`src/rtl/projeto_pkg.sv`:
```
// User-code classes, function limits and FSM states shared by the function arbiter.
// Codes are 3 bits wide; wider user buses compare against zero-extended values.
package projeto_pkg;

    localparam logic [2:0] INVALIDO_A = 3'b000;
    localparam logic [2:0] INVALIDO_B = 3'b100;
    localparam logic [2:0] ADMIN      = 3'b101;
    localparam logic [2:0] PILOTO     = 3'b111;

    localparam int FUNC_PILOTO    = 5;
    localparam int MAX_FUNC_ADMIN = 6;
    localparam int MAX_FUNC_COMUM = 4;

    typedef enum logic [1:0] {IDLE, EXEC, PILOTO_ST} state_t;

    typedef enum logic [1:0] {CL_INVALIDO, CL_COMUM, CL_ADMIN, CL_PILOTO} classe_t;

endpackage

```
`src/rtl/verificador_de_permissao_param.sv`:
```
// Per-channel permission check: classifies the user code and masks a forbidden function to 0.
// Purely combinational.
module verificador_de_permissao_param
    import projeto_pkg::*;
#(
    parameter int USER_W = 3,
    parameter int FUNC_W = 3
) (
    input  logic [USER_W-1:0] user,
    input  logic [FUNC_W-1:0] func,
    output logic [FUNC_W-1:0] func_ok,
    output classe_t           classe
);

    logic permitido;

    always_comb begin
        classe = CL_COMUM;
        if (user == USER_W'(INVALIDO_A) || user == USER_W'(INVALIDO_B)) begin
            classe = CL_INVALIDO;
        end else if (user == USER_W'(ADMIN)) begin
            classe = CL_ADMIN;
        end else if (user == USER_W'(PILOTO)) begin
            classe = CL_PILOTO;
        end
    end

    always_comb begin
        permitido = 1'b0;
        case (classe)
            CL_ADMIN:  permitido = (func != '0) && (func <= FUNC_W'(MAX_FUNC_ADMIN));
            CL_COMUM:  permitido = (func != '0) && (func <= FUNC_W'(MAX_FUNC_COMUM));
            CL_PILOTO: permitido = (func == FUNC_W'(FUNC_PILOTO));
            default:   permitido = 1'b0;
        endcase
    end

    assign func_ok = permitido ? func : '0;

endmodule

```
`src/rtl/arbitro_de_funcionalidades.sv`:
```
// Latches per-channel function requests and grants one execution slot (admin first, then round-robin) for HOLD_CYCLES.
// Request edge to Func_Out is 2 cycles; ARBITRO_PREEMPCAO_ADMIN_EN lets admin requests preempt non-admin execution.
module arbitro_de_funcionalidades
    import projeto_pkg::*;
#(
    parameter int N_USERS     = 2,
    parameter int USER_W      = 3,
    parameter int FUNC_W      = 3,
    parameter int HOLD_CYCLES = 8,
    parameter int IDX_W       = (N_USERS > 1) ? $clog2(N_USERS) : 1
) (
    input  logic                      CLK,
    input  logic                      RST,
    input  logic [N_USERS*USER_W-1:0] User,
    input  logic [N_USERS*FUNC_W-1:0] Func,
    output logic [FUNC_W-1:0]         Func_Out,
    output logic [USER_W-1:0]         User_Out,
    output logic [IDX_W-1:0]          Grant_Idx,
    output logic [N_USERS-1:0]        Grant,
    output logic                      Busy,
    output logic [N_USERS-1:0]        Pending,
    output logic                      Piloto
);

    localparam int CNT_W = (HOLD_CYCLES > 1) ? $clog2(HOLD_CYCLES) : 1;

    logic [USER_W-1:0]  user_ch [N_USERS];
    logic [FUNC_W-1:0]  perm    [N_USERS];
    classe_t            classe  [N_USERS];
    logic [N_USERS-1:0] live, adm_mask, valid_mask, pil_mask;

    for (genvar i = 0; i < N_USERS; i++) begin : g_canal
        assign user_ch[i] = User[i*USER_W +: USER_W];

        verificador_de_permissao_param #(
            .USER_W (USER_W),
            .FUNC_W (FUNC_W)
        ) u_verif (
            .user    (user_ch[i]),
            .func    (Func[i*FUNC_W +: FUNC_W]),
            .func_ok (perm[i]),
            .classe  (classe[i])
        );

        assign live[i]       = (perm[i] != '0);
        assign adm_mask[i]   = (classe[i] == CL_ADMIN);
        assign valid_mask[i] = (classe[i] != CL_INVALIDO);
        assign pil_mask[i]   = (classe[i] == CL_PILOTO);
    end

    logic piloto_cond;
    assign piloto_cond = (valid_mask != '0) && ((valid_mask & ~pil_mask) == '0);

    state_t             state_q, state_d;
    logic [CNT_W-1:0]   cnt_q, cnt_d;
    logic [IDX_W-1:0]   ptr_q, ptr_d;
    logic               adm_q, adm_d;
    logic [FUNC_W-1:0]  func_out_d;
    logic [USER_W-1:0]  user_out_d;
    logic [IDX_W-1:0]   grant_idx_d;
    logic [N_USERS-1:0] grant_d;
    logic               busy_d, piloto_d;
    logic               do_grant, limpa;

    logic [FUNC_W-1:0]  prev_q      [N_USERS];
    logic [FUNC_W-1:0]  pend_func_q [N_USERS];
    logic               armed_q;

    // A request being withdrawn this cycle is not eligible; ptr_q is the first channel to scan.
    logic [N_USERS-1:0] admin_pend, cand;
    logic               sel_vld;
    logic [IDX_W-1:0]   sel_idx;

    always_comb begin
        admin_pend = Pending & live & adm_mask;
        cand       = (admin_pend != '0) ? admin_pend : (Pending & live);
        sel_vld    = 1'b0;
        sel_idx    = '0;
        for (int k = 0; k < N_USERS; k++) begin
            logic [IDX_W:0] c;
            c = {1'b0, ptr_q} + (IDX_W+1)'(k);
            if (c >= (IDX_W+1)'(N_USERS)) c = c - (IDX_W+1)'(N_USERS);
            if (!sel_vld && cand[c[IDX_W-1:0]]) begin
                sel_vld = 1'b1;
                sel_idx = c[IDX_W-1:0];
            end
        end
    end

    always_comb begin
        state_d     = state_q;
        cnt_d       = cnt_q;
        ptr_d       = ptr_q;
        adm_d       = adm_q;
        func_out_d  = Func_Out;
        user_out_d  = User_Out;
        grant_idx_d = Grant_Idx;
        grant_d     = Grant;
        busy_d      = Busy;
        piloto_d    = Piloto;
        do_grant    = 1'b0;
        limpa       = 1'b0;

        case (state_q)
            IDLE: begin
                if (piloto_cond) begin
                    state_d    = PILOTO_ST;
                    piloto_d   = 1'b1;
                    func_out_d = FUNC_W'(FUNC_PILOTO);
                end else if (sel_vld) begin
                    do_grant = 1'b1;
                end
            end
            EXEC: begin
                if (classe[Grant_Idx] == CL_INVALIDO) begin
                    limpa = 1'b1;
                end
`ifdef ARBITRO_PREEMPCAO_ADMIN_EN
                else if (!adm_q && admin_pend != '0) begin
                    do_grant = 1'b1;
                end
`endif
                else if (cnt_q == '0) begin
                    limpa = 1'b1;
                end else begin
                    cnt_d = cnt_q - CNT_W'(1);
                end
            end
            PILOTO_ST: begin
                if (!piloto_cond) limpa = 1'b1;
            end
            default: limpa = 1'b1;
        endcase

        if (limpa) begin
            state_d     = IDLE;
            func_out_d  = '0;
            user_out_d  = '0;
            grant_idx_d = '0;
            grant_d     = '0;
            busy_d      = 1'b0;
            piloto_d    = 1'b0;
            adm_d       = 1'b0;
        end

        if (do_grant) begin
            state_d          = EXEC;
            cnt_d            = CNT_W'(HOLD_CYCLES - 1);
            func_out_d       = pend_func_q[sel_idx];
            user_out_d       = user_ch[sel_idx];
            grant_idx_d      = sel_idx;
            grant_d          = '0;
            grant_d[sel_idx] = 1'b1;
            busy_d           = 1'b1;
            adm_d            = (classe[sel_idx] == CL_ADMIN);
            ptr_d            = (int'(sel_idx) == N_USERS - 1) ? '0 : sel_idx + IDX_W'(1);
        end
    end

    always_ff @(posedge CLK or posedge RST) begin
        if (RST) begin
            state_q   <= IDLE;
            cnt_q     <= '0;
            ptr_q     <= '0;
            adm_q     <= 1'b0;
            Func_Out  <= '0;
            User_Out  <= '0;
            Grant_Idx <= '0;
            Grant     <= '0;
            Busy      <= 1'b0;
            Piloto    <= 1'b0;
        end else begin
            state_q   <= state_d;
            cnt_q     <= cnt_d;
            ptr_q     <= ptr_d;
            adm_q     <= adm_d;
            Func_Out  <= func_out_d;
            User_Out  <= user_out_d;
            Grant_Idx <= grant_idx_d;
            Grant     <= grant_d;
            Busy      <= busy_d;
            Piloto    <= piloto_d;
        end
    end

    // The first clock after reset only samples prev_q, so a request held through reset is not re-latched.
    always_ff @(posedge CLK or posedge RST) begin
        if (RST) begin
            Pending <= '0;
            armed_q <= 1'b0;
            for (int i = 0; i < N_USERS; i++) begin
                prev_q[i]      <= '0;
                pend_func_q[i] <= '0;
            end
        end else begin
            armed_q <= 1'b1;
            if (state_q != PILOTO_ST) begin
                for (int i = 0; i < N_USERS; i++) begin
                    prev_q[i] <= perm[i];
                    if (armed_q && live[i] && perm[i] != prev_q[i]) begin
                        Pending[i]     <= 1'b1;
                        pend_func_q[i] <= perm[i];
                    end else if (!live[i] || (do_grant && int'(sel_idx) == i)) begin
                        Pending[i] <= 1'b0;
                    end
                end
            end
        end
    end

endmodule

```
`config.mk`:
```
export PLATFORM = ihp-sg13g2
export DESIGN_NAME = arbitro_de_funcionalidades
export DESIGN_NICKNAME = d
export VERILOG_FILES = /design/src/rtl/projeto_pkg.sv /design/src/rtl/verificador_de_permissao_param.sv /design/src/rtl/arbitro_de_funcionalidades.sv
export SDC_FILE = /design/constraint.sdc
export NUM_CORES = 1
export LEC_CHECK = 0
export ABC_AREA = 0
export BUFFER_PORTS_ARGS = -buffer_cell sg13g2_buf_2
export CORE_MARGIN = 20
export CORE_UTILIZATION = 51
export DETAILED_ROUTE_END_ITERATION = 10
export PLACE_DENSITY_LB_ADDON = 0.12
export SETUP_SLACK_MARGIN = 0.1
export SLEW_MARGIN = 20
export SYNTH_ARGS = -nofsm -noshare
export SYNTH_HDL_FRONTEND = slang
export SYNTH_SLANG_ARGS = --single-unit
```
`constraint.sdc`:
```
create_clock -name CLK -period 1.4 [get_ports CLK]
set_clock_uncertainty 0.1 [all_clocks]
set_input_delay 0.35 -clock CLK [delete_from_list [all_inputs] [get_ports CLK]]
set_output_delay 0.35 -clock CLK [all_outputs]
set_load 0.005 [all_outputs]
```
==> results.yml <==
synth:
  synth.cell_area_um2: 3170
  ys.warnings.count: 1
  synth_cells: 199
  syn_avg_cell_area_um2: 15.9
  synthesis.nets: 213
  seq_area_frac_synth_pct: 47.9
  synthFlopType: "dfrbpq_1"
  ys_types: 36
  yosys_register_bits: 31
critical_path:
  r2r_cells: 7
  worstSetupPathType: "input pin to flip-flop"
  required_ps: 1400
  crit_path_end: "User_Out[1]"
  setup.worst_path.start: "User[0]"
  cpPeakStageDelay_ps: 170
  critPathBufInv: 3
  r2r_slack_ps: 200
  reg2reg_from: "Pending[1]"
  crit_arrival_ps: 1370
  slowest_stage: "a21o_1"
  worstSetupPathDepth: 10
  startpoint_type: "input pin"
  r2r-end: "User_Out[1]"
  cp_max_fo: 6
  worst_setup_path_end_kind: "flip-flop"
  crit_family: "compound AO/OA/AOI/OAI gates"
  crit_path_cell_trace: "buf_16, buf_1, nand2_2, o21ai_1, a21o_1, or4_1, nand3_1, buf_4, o21ai_1, a21o_1"
die:
  core_um2: 5910
  taps: 0
  boundaryPins: 27
  start_util_pct: 53.6
  dieArea_um2: 14100
  die_h_um: 119
  rows: 20
  die_width_um: 119
sta:
  tightestPinTransition_ps: 297
  rsz0062_at_grt: "yes"
  setup-violations-final: 0
  slew_viol_final: 0
  worst_slack_ps: 30.8
  finalCritPeriodShare_pct: 97.8
  drv_fanout: 0
  fmax_ghz: 0.730
  hold_slack_ps: 197
  finalHoldViolations: 0
  period_needed_ps: 1370
  setup-tns-final_ps: 0
  slew_headroom_pct: 88.2
grt:
  grt_max_degree: 9
  grt_pass1_vias: 1739
  grt_overflow: 0
  grt_antenna_before_repair: 0
  grt_use_total_pct: 6.83
  grt_pass1_wl_um: 10500
clock_network:
  cts_root_buffer: "buf_4"
  clk_pin_slew_ps: 40
  cts_hold_buf: 0
  cts_tree: "built"
  ctsHtreeMaxLevel: 3
  cts_max_path_buffers: 2
  clk_latency_ps: 220
  clkSinkCount: 31
  cts_buffers: 9
pwr:
  p_leak_nw: 128
  cellPowerDensity_nw_per_um2: 643
  netSwitchingFraction_pct: 22.7
  p_comb_share_pct: 25.9
  p_int_w: 0.00221
  pwr-share-seq_pct: 58.6
  p_sw_w: 0.000648
  p_clk_share_pct: 15.5
  peakVddDrop_mv: 6.10
cells_and_area:
  fill_cells: 263
  regArea_um2: 1520
  areaGrowthSynthToFinish_pct: 39.9
  fin_util_pct: 75.0
  final_cell_mix: "68 x buf_1, 31 x dfrbpq_1, 27 x buf_2"
  final_nets: 328
  multi_input_area_um2: 1570
  drive_gt1_share_pct: 24.3
  layout_commonest_cell: "buf_1"
  n_antenna_cell: 0
drt:
  drcViolationCount: 0
  viasPerCell: 5.78
  drt-initial-drc-count: 120
  firstDrtPassIters: 4
  num_vias: 1809
  drtAntennaViolNets: 0
  drt-total-wl_um: 6910
  routedWlPerCell_um: 22.1
placement:
  dp_slack_ps: -243
  place.port_buffers: 26
  dp_hpwl_um: 5020
  gp_congestion: 0.509
outcome:
  outcome: "finished, final reports clean"
flow_run:
  maxCapViolCount: 0
min_path:
  hold_path.class: "flip-flop to flip-flop"
  worst_hold_startpoint: "Busy"
-- cell families after synthesis --
group / after synthesis / share of synthesized area, %
AND/OR/NAND/NOR: 85 / 24.2
XOR/XNOR: 5 / 2.29
buffers and inverters: 20 / 4.75
other: 1 / 0.229
AO/OA/AOI/OAI: 49 / 16.0
flip-flops: 31 / 47.9
multiplexers: 8 / 4.63
-- synth_stat cells, types with 3 or more instances --
master	count	area, um2
nand2b_1	12	109
o21ai_1	23	209
nand4_1	3	32.7
or2_1	4	36.3
and2_1	7	63.5
dfrbpq_1	31	1520
nand3_1	14	127
a22oi_1	3	32.5
inv_1	15	81.6
mux2_1	7	127
nor2_1	12	87.1
nand2_1	17	123
a21oi_1	9	81.6
a21o_1	10	127
xor2_1	3	43.5
-- worst min path at each step --
stage / depth (start not counted) / to
after floorplan: 2 / prev_q[0]
after global placement: 2 / Busy
after detailed placement: 2 / Busy
after CTS: 2 / Busy
after global routing: 2 / Busy
final: 2 / Busy
-- power by group through the flow --
stage                     combinational (W)  sequential [W]  clock [W]
after global routing               0.000810         0.00169   0.000489
after CTS                          0.000684         0.00167   0.000456
after global placement             0.000632         0.00167          0
after detailed placement           0.000650         0.00168          0
final                              0.000738         0.00167   0.000442
after floorplan                    0.000377         0.00165          0
-- what timing repair did --
action                                 in CTS  in global routing
gates resized for setup                    11                 28
setup buffers                               8                  9
endpoints found under the hold margin       0                  0
setup endpoints to repair                  17                 23
pin swaps                                  23                 33
-- state kept, by name, indices dropped and copies added, names as in the netlist, 2 cells and up --
register,flops
state_q,2
Pending,2
pend_func_q,6
prev_q,6
User_Out,3
cnt_q,3
Func_Out,3
-- worst reg2reg max path, stage delays in order (launching register included) --
cell and delay, ps:
dfrbpq_1 220, nand3_1 90, a221oi_1 110, buf_2 140, nand3_1 110, buf_4 120
o21ai_1 110, a21o_1 100
-- through the flow --
stage	area, um2	std cells	total power (W)
after global routing	4440	313	0.00299
after floorplan	3200	199	0.00203
after CTS	4180	304	0.00281
after global placement	3860	286	0.00231
final	4440	313	0.00285
after detailed placement	3860	286	0.00233
-- cell type report --
| class | count | share of cell area [%] |
|---|---|---|
| clock buffers | 9 | 2.94 |
| repair buffers | 109 | 25.2 |
| flip-flops and latches | 31 | 34.2 |
| multi-input cells | 147 | 35.5 |
| tie cells | 1 | 0.164 |
| inverters | 15 | 1.84 |
| clock inverters | 1 | 0.123 |
-- routing by layer --
layer,track usage [%],wire (um),vias up
Metal3,10.2,2880,57
Metal4,0,303,4
Metal1,-,-,942
Metal2,18.1,3690,806
Metal5,0,36,-
(Power assumes the default switching activity.)
